$ cat config.mk
export PLATFORM = ihp-sg13g2
export DESIGN_NAME = mem_access_stage
export DESIGN_NICKNAME = d
export VERILOG_FILES = /design/src/rtl/mem_access_stage.sv
export SDC_FILE = /design/constraint.sdc
export NUM_CORES = 1
export LEC_CHECK = 0
export BUFFER_PORTS_ARGS = -buffer_cell sg13g2_buf_2
export CAP_MARGIN = 15
export CORE_MARGIN = 20
export CORE_UTILIZATION = 38
export DETAILED_ROUTE_END_ITERATION = 8
export GPL_TIMING_DRIVEN = 1
export PLACE_DENSITY = 0.72
export SETUP_SLACK_MARGIN = 0.5
export SYNTH_ARGS = -nofsm -noshare
export SYNTH_HDL_FRONTEND = slang
export SYNTH_SLANG_ARGS = --single-unit
$ cat constraint.sdc
create_clock -name clk -period 1.15 [get_ports clk]
set_input_delay 0.0575 -clock clk [delete_from_list [all_inputs] [get_ports clk]]
set_output_delay 0.0575 -clock clk [all_outputs]
set_load 0.005 [all_outputs]
$ cat src/rtl/mem_access_stage.sv
// MEM pipeline stage: drives a req/ack data-memory handshake and stalls the front end until the access completes.
// Optional access watchdog is built only when MEM_TIMEOUT_EN is defined.
module mem_access_stage #(
  parameter int unsigned TIMEOUT = 15
) (
  input  logic       clk,
  input  logic       reset,
  input  logic [7:0] alu_result_in,
  input  logic [7:0] write_data_in,
  input  logic [2:0] rd_in,
  input  logic       mem_read_in,
  input  logic       mem_write_in,
  input  logic       reg_write_in,
  input  logic       mem_to_reg_in,
  output logic       stall_out,
  output logic       dmem_req,
  output logic       dmem_we,
  output logic [7:0] dmem_addr,
  output logic [7:0] dmem_wdata,
  input  logic       dmem_ack,
  input  logic [7:0] dmem_rdata,
  output logic [7:0] alu_result_out,
  output logic [7:0] read_data_out,
  output logic [2:0] rd_out,
  output logic       reg_write_out,
  output logic       mem_to_reg_out,
  output logic       timeout_err_out
);

  typedef enum logic {IDLE = 1'b0, BUSY = 1'b1} state_t;

  state_t state_reg;
  logic   access;
  logic   read_pending_reg;
  logic   timeout_hit;

  assign access = mem_read_in | mem_write_in;

`ifdef MEM_TIMEOUT_EN
  logic [3:0] tmo_cnt_reg;
  logic       timeout_err_reg;

  assign timeout_hit     = (state_reg == BUSY) && !dmem_ack && (tmo_cnt_reg == 4'(TIMEOUT - 1));
  assign timeout_err_out = timeout_err_reg;

  // Held at zero in IDLE so it always starts from zero on entry to BUSY.
  always_ff @(posedge clk) begin
    if (!reset) begin
      tmo_cnt_reg     <= 4'd0;
      timeout_err_reg <= 1'b0;
    end else begin
      if (state_reg == IDLE) tmo_cnt_reg <= 4'd0;
      else                   tmo_cnt_reg <= tmo_cnt_reg + 4'd1;
      if (timeout_hit) timeout_err_reg <= 1'b1;
    end
  end
`else
  assign timeout_hit     = 1'b0;
  assign timeout_err_out = 1'b0;
`endif

  // A timed-out access leaves the stage as a bubble, so the front end may advance.
  always_comb begin
    stall_out = 1'b0;
    if (reset) begin
      case (state_reg)
        IDLE:    stall_out = access;
        BUSY:    stall_out = !dmem_ack && !timeout_hit;
        default: stall_out = 1'b0;
      endcase
    end
  end

  always_ff @(posedge clk) begin
    if (!reset) begin
      state_reg        <= IDLE;
      read_pending_reg <= 1'b0;
      dmem_req         <= 1'b0;
      dmem_we          <= 1'b0;
      dmem_addr        <= 8'd0;
      dmem_wdata       <= 8'd0;
      alu_result_out   <= 8'd0;
      read_data_out    <= 8'd0;
      rd_out           <= 3'd0;
      reg_write_out    <= 1'b0;
      mem_to_reg_out   <= 1'b0;
    end else begin
      case (state_reg)
        IDLE: begin
          if (access) begin
            dmem_req         <= 1'b1;
            dmem_we          <= mem_write_in;
            dmem_addr        <= alu_result_in;
            dmem_wdata       <= write_data_in;
            read_pending_reg <= mem_read_in & ~mem_write_in;
            reg_write_out    <= 1'b0;
            mem_to_reg_out   <= 1'b0;
            state_reg        <= BUSY;
          end else begin
            alu_result_out <= alu_result_in;
            read_data_out  <= 8'd0;
            rd_out         <= rd_in;
            reg_write_out  <= reg_write_in;
            mem_to_reg_out <= mem_to_reg_in;
          end
        end
        BUSY: begin
          if (dmem_ack) begin
            dmem_req       <= 1'b0;
            dmem_we        <= 1'b0;
            alu_result_out <= alu_result_in;
            read_data_out  <= read_pending_reg ? dmem_rdata : 8'd0;
            rd_out         <= rd_in;
            reg_write_out  <= reg_write_in;
            mem_to_reg_out <= mem_to_reg_in;
            state_reg      <= IDLE;
          end else if (timeout_hit) begin
            dmem_req       <= 1'b0;
            dmem_we        <= 1'b0;
            read_data_out  <= 8'd0;
            reg_write_out  <= 1'b0;
            mem_to_reg_out <= 1'b0;
            state_reg      <= IDLE;
          end else begin
            reg_write_out  <= 1'b0;
            mem_to_reg_out <= 1'b0;
          end
        end
        default: state_reg <= IDLE;
      endcase
    end
  end

endmodule

==> out/qor.yml, run 1 <==
run_status:
  outcome: "completed"
sta:
  drv_fanout: 0
  slew_violations: 0
  max_slew_margin_pct: 92.6
  tightest_slew_ps: 186
  setup_viol: 0
  clock_skew_ps: 3.81
  fin_tns_setup_ps: 0
  rsz0062_at_grt: "true"
  finalHoldViolCount: 0
  post-route-min-period_ps: 899
  fmax_mhz: 1110
  fin_ws_ps: 251
  finalCritPeriodShare_pct: 78.2
synth:
  netlist_area_mm2: 0.00349
  yosysWarningCount: 1
  yosysSeqAreaShare_pct: 57.5
  synth_top_area_share_pct: 57.5
  synth_area_per_cell_um2: 19.0
  ys_ff_latch: 41
  syn_inst: 184
  ys_types: 22
  synth_top_cell_by_area: "dfrbpq_1"
  synth.top_cells.by_area: "dfrbpq_1 57%, and2_1 9.9%, mux2_1 9.9%"
final_layout:
  seq_area_mm2: 0.00201
  multi_input_area_mm2: 0.00129
  layout.nets: 364
  layout-drive-gt1-share_pct: 29.9
  mostFrequentLayoutCells: "78 x buf_2, 41 x tiehi, 40 x dfrbpq_1"
  antenna_cells: 0
  areaGrowthSynthToFinish_pct: 42.2
  final_util_pct: 57.3
  fillCellCount: 482
  layout_commonest_cell: "buf_2"
pwr:
  power_density_mw_per_mm2: 619
  p_leak_nw: 261
  p_total_mw: 3.08
  ir_drop_v: 0.00490
route:
  vias_per_cell: 5.03
  wl_metal3_um: 3510
  dr_total_vias: 1686
  wl_per_cell_um: 24.0
  drtAntennaViolNets: 0
  first_pass_iters: 4
  wl_metal4_um: 105
  drt_wl_total_um: 8050
  drc: 0
  wl_metal2_um: 4430
  drt-initial-drc-count: 99
die:
  io_pins: 75
  die-width_um: 136
  tapCellCount: 0
  start_util_pct: 40.3
  core_area_mm2: 0.00867
  rows: 24
  dieArea_mm2: 0.0185
  dieHeight_um: 136
run:
  max_cap_violations: 0
hold_path:
  holdPathEnd: "read_pending_reg"
  min_path_cells: 2
  hp-start: "mem_write_in"
  hold_path_class: "in2reg"
placement:
  dp_slack_ps: 163
  port_buffers: 73
  hpwl_um: 6120
  gp_congestion: 0.529
clocking:
  cts_inserted_buffers: 9
  worstSkewPairLatency_ps: 230
  cts_root_buffer: "buf_4"
  cts_buffer_depth: 2
  htree_num_levels: 3
  cts_tree: "built"
  clock_sinks: 41
  path_clk_slew_ps: 50
critical_path:
  regToRegStartpoint: "state_reg"
  worstSetupEndpointType: "flop"
  worstRegToRegCells: 5
  slowest_delay_ps: 200
  crit_required_ps: 1270
  cp_slowest_cell: "dfrbpq_2"
  crit_type: "reg2reg"
  critPathMaxFanout: 7
  setup.worst_path.start_class: "flop"
  cpMostUsedCell: "buf_8"
  reg2reg_to: "alu_result_out[6]"
  crit_arrival_ps: 1020
  rrSetupSlack_ps: 250
  crit_chain: "o21ai_1, buf_8, buf_1, buf_8, mux2_1"
grt:
  grt_pass1_wl_um: 12200
  grt_max_degree: 9
  grt_pass1_vias: 1830
  grt_util_all_layers_pct: 6.33
  grt_antenna_before_repair: 0
  grt-ovfl-total: 0
repair_timing:
| item | CTS | global route |
|---|---|---|
| hold buffers | 9 | 1 |
| resized for setup | 19 | 5 |
| hold endpoints to repair | 9 | 1 |
| setup endpoints to repair | 42 | 41 |
| setup buffers | 4 | 2 |
| cloned | 0 | 0 |
| pin swaps | 4 | 22 |
power by group:
group / internal, mW / switching [mW]
Sequential: 2.02 / 0.0274
Clock: 0.306 / 0.347
Combinational: 0.210 / 0.164
Total: 2.54 / 0.539
metrics by stage:
stage	instances	instance area, um2	hold WS, ps
after floorplan	224	3830	144
after global placement	303	4470	213
after detailed placement	303	4470	213
after CTS	332	4900	0.945
after global routing	335	4970	2.10
final	335	4970	12.5
worst max-delay path, delay by kind of cell (launching register included):
family | cells | cell delay [ps]
compound gates | 1 | 140
buf+inv | 3 | 290
flops | 1 | 200
mux | 1 | 140
cell families (layout without fill, tap and decap cells):
| family | Yosys count | after routing | synth area share, % |
|---|---|---|---|
| DFF | 41 | 41 | 57.5 |
| buffers and inverters | 20 | 131 | 5.45 |
| and+or+nand+nor | 66 | 66 | 17.2 |
| AOI/OAI and AO/OA | 36 | 36 | 9.55 |
| other | 2 | 42 | 0.415 |
| muxes | 19 | 19 | 9.87 |
cell type report:
cell class / instances / area share (%)
clock buffers: 9 / 2.63
clock inverters: 7 / 0.767
inverters: 3 / 0.584
multi-input cells: 121 / 25.9
flip-flops and latches: 41 / 40.5
tie cells: 42 / 6.14
repair buffers: 112 / 23.5
synth_stat cells:
cell,n
and2_1,38
inv_2,1
buf_2,1
a21oi_1,17
and3_1,3
nor2_2,1
buf_8,2
a22oi_1,1
nor2_1,3
a221oi_1,1
buf_4,2
buf_1,12
nand3_1,17
tielo,1
nand2_1,2
dfrbpq_1,41
mux2_1,19
or2_1,1
inv_1,2
tiehi,1
o21ai_1,17
nand2b_1,1
routing by layer:
layer	GRT usage [%]	part of all wire, %	vias to the layer above
Metal1	-	-	912
Metal2	16.3	55	749
Metal3	9.74	44	23
Metal4	0.104	1.3	2
Metal5	0	0.099	-
how the worst max path moves through the flow:
stage                            from                 to  slack [ps]
after global placement      state_reg  alu_result_out[1]         190
after floorplan           mem_read_in  alu_result_out[0]         340
final                       state_reg  alu_result_out[6]         250
after CTS                   state_reg          stall_out         290
after global routing        state_reg  alu_result_out[6]         230
after detailed placement    state_reg  alu_result_out[3]         160
Power figures use the tool's default switching activity.
==> run 2: changes to the inputs <==
--- a/config.mk
+++ b/config.mk
@@ -5,13 +5,14 @@
 export SDC_FILE = /design/constraint.sdc
 export NUM_CORES = 1
 export LEC_CHECK = 0
+export ABC_AREA = 1
 export BUFFER_PORTS_ARGS = -buffer_cell sg13g2_buf_2
 export CAP_MARGIN = 15
 export CORE_MARGIN = 20
 export CORE_UTILIZATION = 38
 export DETAILED_ROUTE_END_ITERATION = 8
 export GPL_TIMING_DRIVEN = 1
-export PLACE_DENSITY = 0.72
+export PLACE_DENSITY = 0.71
 export SETUP_SLACK_MARGIN = 0.5
 export SYNTH_ARGS = -nofsm -noshare
 export SYNTH_HDL_FRONTEND = slang
==> constraint.sdc (replaced) <==
create_clock -name clk -period 0.9 [get_ports clk]
set_input_delay 0.045 -clock clk [delete_from_list [all_inputs] [get_ports clk]]
set_output_delay 0.045 -clock clk [all_outputs]
set_load 0.005 [all_outputs]
==> run 2 against run 1 <==
Net effect: largest power group unchanged; global-route usage shrank 0.50 points; design area up 6.8%; setup slack worse by 180 ps; synthesized area is 3.9% higher; the flow now finishes with violations (hold timing).
==> out/qor.yml, run 2 <==
grt:
  grt_max_degree: 9  # unchanged
  grt_pass1_vias: 1867  # was 1830
  grt-ovfl-total: 0  # unchanged
  grt_util_all_layers_pct: 5.82  # was 6.33%
  grt_pass1_wl_um: 12000  # was 12200 um
  grt_antenna_before_repair: 0  # unchanged
pwr:
  p_leak_nw: 274  # was 261 nW
  swShare_pct: 18.8  # was 17.5%
  p_comb_share_pct: 15.7  # was 12.2%
  p_clk_share_pct: 19.8  # was 21.2%
  power_switching_uw: 781  # was 539 uW
  p_total_mw: 4.15  # was 3.08 mW
  p_int_mw: 3.37  # was 2.54 mW
  p_seq_share_pct: 64.5  # was 66.6%
  power_density_mw_per_mm2: 783  # was 619 mW/mm2
  ir_drop_v: 0.00774  # was 0.00490 V
run_status:
  outcome: "finished, violations left"  # was completed
  failed_checks: "hold timing"
sta:
  post-route-min-period_ps: 827  # was 899 ps
  finalHoldViolCount: 17  # was 0
  drv_fanout: 0  # unchanged
  tightest_slew_ps: 177  # was 186 ps
  rsz0062_at_grt: "true"  # unchanged
  clock_skew_ps: 5.74  # was 3.81 ps
  finalCritPeriodShare_pct: 91.9  # was 78.2%
  setup_viol: 0  # unchanged
  slew_violations: 0  # unchanged
  max_slew_margin_pct: 92.9  # was 92.6%
  fmax_mhz: 1210  # was 1110 MHz
  fin_tns_setup_ps: 0  # unchanged
  whs_ps: -33.7  # was 12.5 ps
synth:
  synth.most_common_cell: "dfrbpq_1"  # unchanged
  netlist_area_mm2: 0.00363  # was 0.00349 mm2
  ys_types: 24  # was 22
  synth.top_cells.by_area: "dfrbpq_1 55%, nor2_1 7.2%, nand2_1 5.4%"  # was dfrbpq_1 57%, and2_1 9.9%, mux2_1 9.9%
  synth_top_area_share_pct: 55.3  # was 57.5%
  ys_top_cells_by_count: "41 x dfrbpq_1, 36 x nor2_1, 27 x nand2_1, 20 x nand3_1, 18 x inv_1"  # was 41 x dfrbpq_1, 38 x and2_1, 19 x mux2_1
  yosysSeqAreaShare_pct: 55.3  # was 57.5%
  yosysWarningCount: 1  # unchanged
  syn_inst: 218  # was 184
  synth_top_cell_by_area: "dfrbpq_1"  # unchanged
  ys_ff_latch: 41  # unchanged
  synth_area_per_cell_um2: 16.7  # was 19.0 um2
  synthFlopType: "dfrbpq_1"  # unchanged
critical_path:
  crit_type: "reg2reg"  # unchanged
  crit_arrival_ps: 940  # was 1020 ps
  critPathMaxFanout: 6  # was 7
  setup.worst_path.start_class: "flop"  # unchanged
  worstSetupEndpointType: "flop"  # unchanged
  crit_required_ps: 1010  # was 1270 ps
  worstRegToRegCells: 7  # was 5
final_layout:
  mostFrequentLayoutCells: "87 x buf_2, 41 x tiehi, 37 x buf_1"  # was 78 x buf_2, 41 x tiehi, 40 x dfrbpq_1
  antenna_cells: 0  # unchanged
  stdcell_count: 393  # was 335
  layout_commonest_cell: "buf_2"  # unchanged
  layout-drive-gt1-share_pct: 39.4  # was 29.9%
  layout.nets: 422  # was 364
  areaGrowthSynthToFinish_pct: 46.2  # was 42.2%
die:
  start_util_pct: 39.4  # was 40.3%
  rows: 25  # was 24
  die-width_um: 138  # was 136 um
  core_area_mm2: 0.00921  # was 0.00867 mm2
  dieArea_mm2: 0.0190  # was 0.0185 mm2
  io_pins: 75  # unchanged
  dieHeight_um: 138  # was 136 um
  tapCellCount: 0  # unchanged
placement:
  port_buffers: 73  # unchanged
  gp_congestion: 0.538  # was 0.529
  dp_cells: 339  # was 303
  hpwl_um: 5950  # was 6120 um
clocking:
  cts_inserted_buffers: 9  # unchanged
  path_clk_slew_ps: 50  # about the same
  htree_num_levels: 3  # unchanged
  clock_sinks: 41  # unchanged
  cts_buffer_depth: 2  # unchanged
  cts_root_buffer: "buf_4"  # unchanged
  cts_tree: "built"  # unchanged
  worstSkewPairLatency_ps: 230  # about the same
route:
  wl_per_cell_um: 19.9  # was 24.0 um
  drt-initial-drc-count: 61  # was 99
  drc: 0  # unchanged
  first_pass_iters: 4  # unchanged
  dr_total_vias: 1793  # was 1686
  drt_wl_total_um: 7820  # was 8050 um
  vias_per_cell: 4.56  # was 5.03
  drtAntennaViolNets: 0  # unchanged
hold_path:
  hold_path_class: "in2reg"  # unchanged
  min_path_cells: 2  # unchanged
run:
  max_cap_violations: 0  # unchanged
## run 2: worst paths after layout
path / from / endpoint / slack [ps]
worst max register to register: state_reg / dmem_addr[5] / 70
worst min register to register: dmem_wdata[3] / dmem_wdata[3] / 310
worst min-delay path: mem_to_reg_in / mem_to_reg_out / -30
worst max-delay path: state_reg / dmem_addr[5] / 70
## run 2: cell families after synthesis
group	after synthesis	share of synthesized area, %
AND/OR/NAND/NOR	123	30.7
flip-flops	41	55.3
buffers and inverters	34	8.80
AO/OA/AOI/OAI	18	4.80
other	2	0.400
## run 2: stage by stage
| step | instance area [um2] | util [%] | hold slack, ps | setup slack (ps) |
|---|---|---|---|---|
| 5_1_grt | 5310 | 57.6 | -63.7 | 21.4 |
| 4_1_cts | 5210 | 56.6 | -46.0 | 79.7 |
| 2_1_floorplan | 3970 | - | 133 | 134 |
| 3_5_place_dp | 4560 | 49.5 | 208 | 35.6 |
| 3_3_place_gp | 4560 | 49.5 | 207 | 73.8 |
| 6_report | 5310 | 57.6 | -33.7 | 72.6 |
## run 2: cell type report
type,instances,area (um2)
fillers,528,3900
flip-flops and latches,41,2020
multi-input cells,141,1350
repair buffers,133,1340
tie cells,42,305
clock buffers,9,131
inverters,20,129
clock inverters,7,38.1
## run 2: repair_timing
action / in CTS / in global routing
endpoints found under the hold margin: 29 / 30
pin swaps: 4 / 1
setup buffers: 33 / 5
setup endpoints to repair: 81 / 81
resized for setup: 37 / 17
## run 2: worst max-delay path: stages (launching register included)
cell	delay, ps
dfrbpq_2	210
buf_2	90
nor2_2	90
buf_8	110
inv_8	40
buf_8	80
nor2_2	60
nor3_2	40
## run 2: power groups by stage
stage	Clock, mW	Combinational (mW)	Sequential (mW)
3_5_place_dp	0	0.488	2.70
2_1_floorplan	0	0.300	2.70
3_3_place_gp	0	0.480	2.70
6_report	0.822	0.653	2.68
4_1_cts	0.857	0.630	2.67
5_1_grt	0.929	0.721	2.69
## run 2: routing by layer
layer   global-route usage (%)  up-vias  wire length, um
Metal4                       0        0               55
Metal1                       -     1038                -
Metal2                    14.7      741             4330
Metal3                    9.24       14             3430
Metal5                       0        -                0
==> run 3: changes to the inputs <==
--- a/config.mk
+++ b/config.mk
@@ -10,9 +10,11 @@
 export CAP_MARGIN = 15
 export CORE_MARGIN = 20
 export CORE_UTILIZATION = 38
+export CTS_BUF_LIST = sg13g2_buf_2
 export DETAILED_ROUTE_END_ITERATION = 8
 export GPL_TIMING_DRIVEN = 1
 export PLACE_DENSITY = 0.71
+export REMOVE_ABC_BUFFERS = 1
 export SETUP_SLACK_MARGIN = 0.5
 export SYNTH_ARGS = -nofsm -noshare
 export SYNTH_HDL_FRONTEND = slang
==> run 3 against run 2 <==
Net effect: the flow still finishes with violations (hold timing); global-route usage up 0.33 points; worst hold slack worse by 26 ps; utilization up 3.3 points; critical path depth down 2; non-clock buffer count up 17; critical path type is now reg2out; critical endpoint is now stall_out.
==> out/qor.yml, run 3 (synthesized netlist as in run 2, its figures left out) <==
die:
  dieArea_mm2: 0.0190  # unchanged
  core_area_mm2: 0.00921  # unchanged
  tapCellCount: 0  # unchanged
  die-width_um: 138  # unchanged
  rows: 25  # unchanged
  dieHeight_um: 138  # unchanged
  start_util_pct: 39.4  # unchanged
  io_pins: 75  # unchanged
critical_path:
  cp.depth: 5  # was 7
  cp_slowest_cell: "dfrbpq_2"  # unchanged
  regToRegStartpoint: "state_reg"  # unchanged
  cpMostUsedCell: "nand2_2"
  reg2reg_to: "rd_out[1]"  # was dmem_addr[5]
  startpoint: "state_reg"  # unchanged
  critPathMaxFanout: 6  # unchanged
  crit_type: "reg2out"  # was reg2reg
  slowest_delay_ps: 230  # was 210 ps
  path_buf_inv: 2  # was 4
  worstSetupEndpointType: "primary output"  # was flop
  worstRegToRegCells: 7  # unchanged
  cp-endpoint: "stall_out"  # was dmem_addr[5]
  rrSetupSlack_ps: 60  # was 70 ps
  setup.worst_path.start_class: "flop"  # unchanged
  critPathTopFamily: "flip-flops"  # was buffers and inverters
  crit_chain: "inv_4, nand2_2, nand2_2, nor2_2, buf_2"  # was buf_2, nor2_2, buf_8, inv_8, buf_8, nor2_2, nor3_2
  crit_arrival_ps: 800  # was 940 ps
  crit_required_ps: 850  # was 1010 ps
placement:
  gp_congestion: 0.549  # was 0.538
  dp_slack_ps: 15.1  # was 35.6 ps
  placed_area_mm2: 0.00462  # was 0.00456 mm2
  hpwl_um: 6310  # was 5950 um
  dp_cells: 339  # unchanged
  port_buffers: 73  # unchanged
sta:
  finalCritPeriodShare_pct: 94.1  # was 91.9%
  setup_viol: 0  # unchanged
  post-route-min-period_ps: 847  # was 827 ps
  rsz0062_at_grt: "true"  # unchanged
  whs_ps: -60.0  # was -33.7 ps
  slew_violations: 0  # unchanged
  fmax_mhz: 1180  # was 1210 MHz
  drv_fanout: 0  # unchanged
  tightest_slew_ps: 177  # about the same
  fin_tns_setup_ps: 0  # unchanged
  finalHoldViolCount: 32  # was 17
  max_slew_margin_pct: 92.9  # about the same
  fin_ws_ps: 53.1  # was 72.6 ps
  clock_skew_ps: 9.29  # was 5.74 ps
final_layout:
  layout.nets: 439  # was 422
  stdcell_area_mm2: 0.00562  # was 0.00531 mm2
  stdcell_count: 410  # was 393
  layout_commonest_cell: "buf_2"  # unchanged
  mostFrequentLayoutCells: "86 x buf_2, 47 x buf_1, 41 x tiehi"  # was 87 x buf_2, 41 x tiehi, 37 x buf_1
  layout-drive-gt1-share_pct: 39.5  # was 39.4%
  areaGrowthSynthToFinish_pct: 54.7  # was 46.2%
  final_util_pct: 61.0  # was 57.6%
  antenna_cells: 0  # unchanged
  fillCellCount: 518  # was 528
clocking:
  cts_tree: "built"  # unchanged
  path_clk_slew_ps: 80  # was 50 ps
  worstSkewPairLatency_ps: 270  # was 230 ps
  cts_inserted_buffers: 9  # unchanged
  clock_sinks: 41  # unchanged
  cts_root_buffer: "buf_2"  # was buf_4
  cts_buffer_depth: 2  # unchanged
  htree_num_levels: 3  # unchanged
pwr:
  p_int_mw: 3.25  # was 3.37 mW
  power_density_mw_per_mm2: 722  # was 783 mW/mm2
  ir_drop_v: 0.00830  # was 0.00774 V
  p_clk_share_pct: 16.1  # was 19.8%
  p_comb_share_pct: 18.2  # was 15.7%
  p_total_mw: 4.05  # was 4.15 mW
  p_seq_share_pct: 65.7  # was 64.5%
  swShare_pct: 19.8  # was 18.8%
  power_switching_uw: 801  # was 781 uW
  p_leak_nw: 259  # was 274 nW
grt:
  grt_pass1_vias: 1961  # was 1867
  grt_util_all_layers_pct: 6.16  # was 5.82%
  grt-ovfl-total: 0  # unchanged
  grt_max_degree: 9  # unchanged
  grt_antenna_before_repair: 0  # unchanged
  grt_pass1_wl_um: 12800  # was 12000 um
route:
  vias_per_cell: 4.61  # was 4.56
  wl_per_cell_um: 20.8  # was 19.9 um
  dr_total_vias: 1890  # was 1793
  drt-initial-drc-count: 85  # was 61
  drt_wl_total_um: 8520  # was 7820 um
  first_pass_iters: 4  # unchanged
  drtAntennaViolNets: 0  # unchanged
  drc: 0  # unchanged
hold_path:
  hp-start: "alu_result_in[1]"  # was mem_to_reg_in
  hold_path_class: "in2reg"  # unchanged
run_status:
  failed_checks: "hold timing"  # unchanged
  outcome: "finished, violations left"  # unchanged
run:
  max_cap_violations: 0  # unchanged
-- run 3: cell count changes in the layout (fill, tap and decap cells not counted), sizes merged --
cell	delta
buf	+13
dlygate4sd3	+4
-- run 3: final cells by class --
| type | count | area (um2) | share of cell area, % |
|---|---|---|---|
| clock buffers | 9 | 81.6 | 1.45 |
| clock inverters | 7 | 38.1 | 0.679 |
| inverters | 20 | 129 | 2.29 |
| multi-input cells | 141 | 1370 | 24.3 |
| flip-flops and latches | 41 | 2020 | 36.1 |
| tie cells | 42 | 305 | 5.43 |
| repair buffers | 150 | 1670 | 29.8 |
-- run 3: power by group through the flow --
| stage | combinational, mW | sequential, mW | clock (mW) |
|---|---|---|---|
| 3_5_place_dp | 0.509 | 2.71 | 0 |
| 6_report | 0.737 | 2.66 | 0.651 |
| 4_1_cts | 0.687 | 2.66 | 0.674 |
| 3_3_place_gp | 0.499 | 2.70 | 0 |
| 2_1_floorplan | 0.229 | 2.70 | 0 |
| 5_1_grt | 0.811 | 2.67 | 0.759 |
-- run 3: worst register-to-register path: cells and delay by family (launching register included) --
kind | cells | stage delay [ps]
simple gates | 4 | 270
buf+inv | 3 | 230
flops | 1 | 220
-- run 3: repair_timing --
item / 4_1_cts / 5_1_grt
pin swaps: 8 / 5
hold endpoints to repair: 36 / 37
gates resized for setup: 43 / 18
setup buffers: 47 / 4
setup endpoints to repair: 81 / 81
-- run 3: worst min path at each step --
stage / cells after the start / end / slack (ps)
finish: 3 / alu_result_out[1] / -60
global route: 2 / mem_to_reg_out / -90
CTS: 2 / reg_write_out / -80
detailed placement: 2 / reg_write_out / 210
global placement: 2 / mem_to_reg_out / 210
floorplan: 2 / read_data_out[0] / 130
-- run 3: per-layer routing --
layer,routed length [um],share of wire [%],track usage [%],vias to the layer above
Metal1,-,-,-,1064
Metal2,5020,59,16.9,796
Metal3,3400,40,8.73,30
Metal4,101,1.2,0,0
Metal5,0,0,0,-
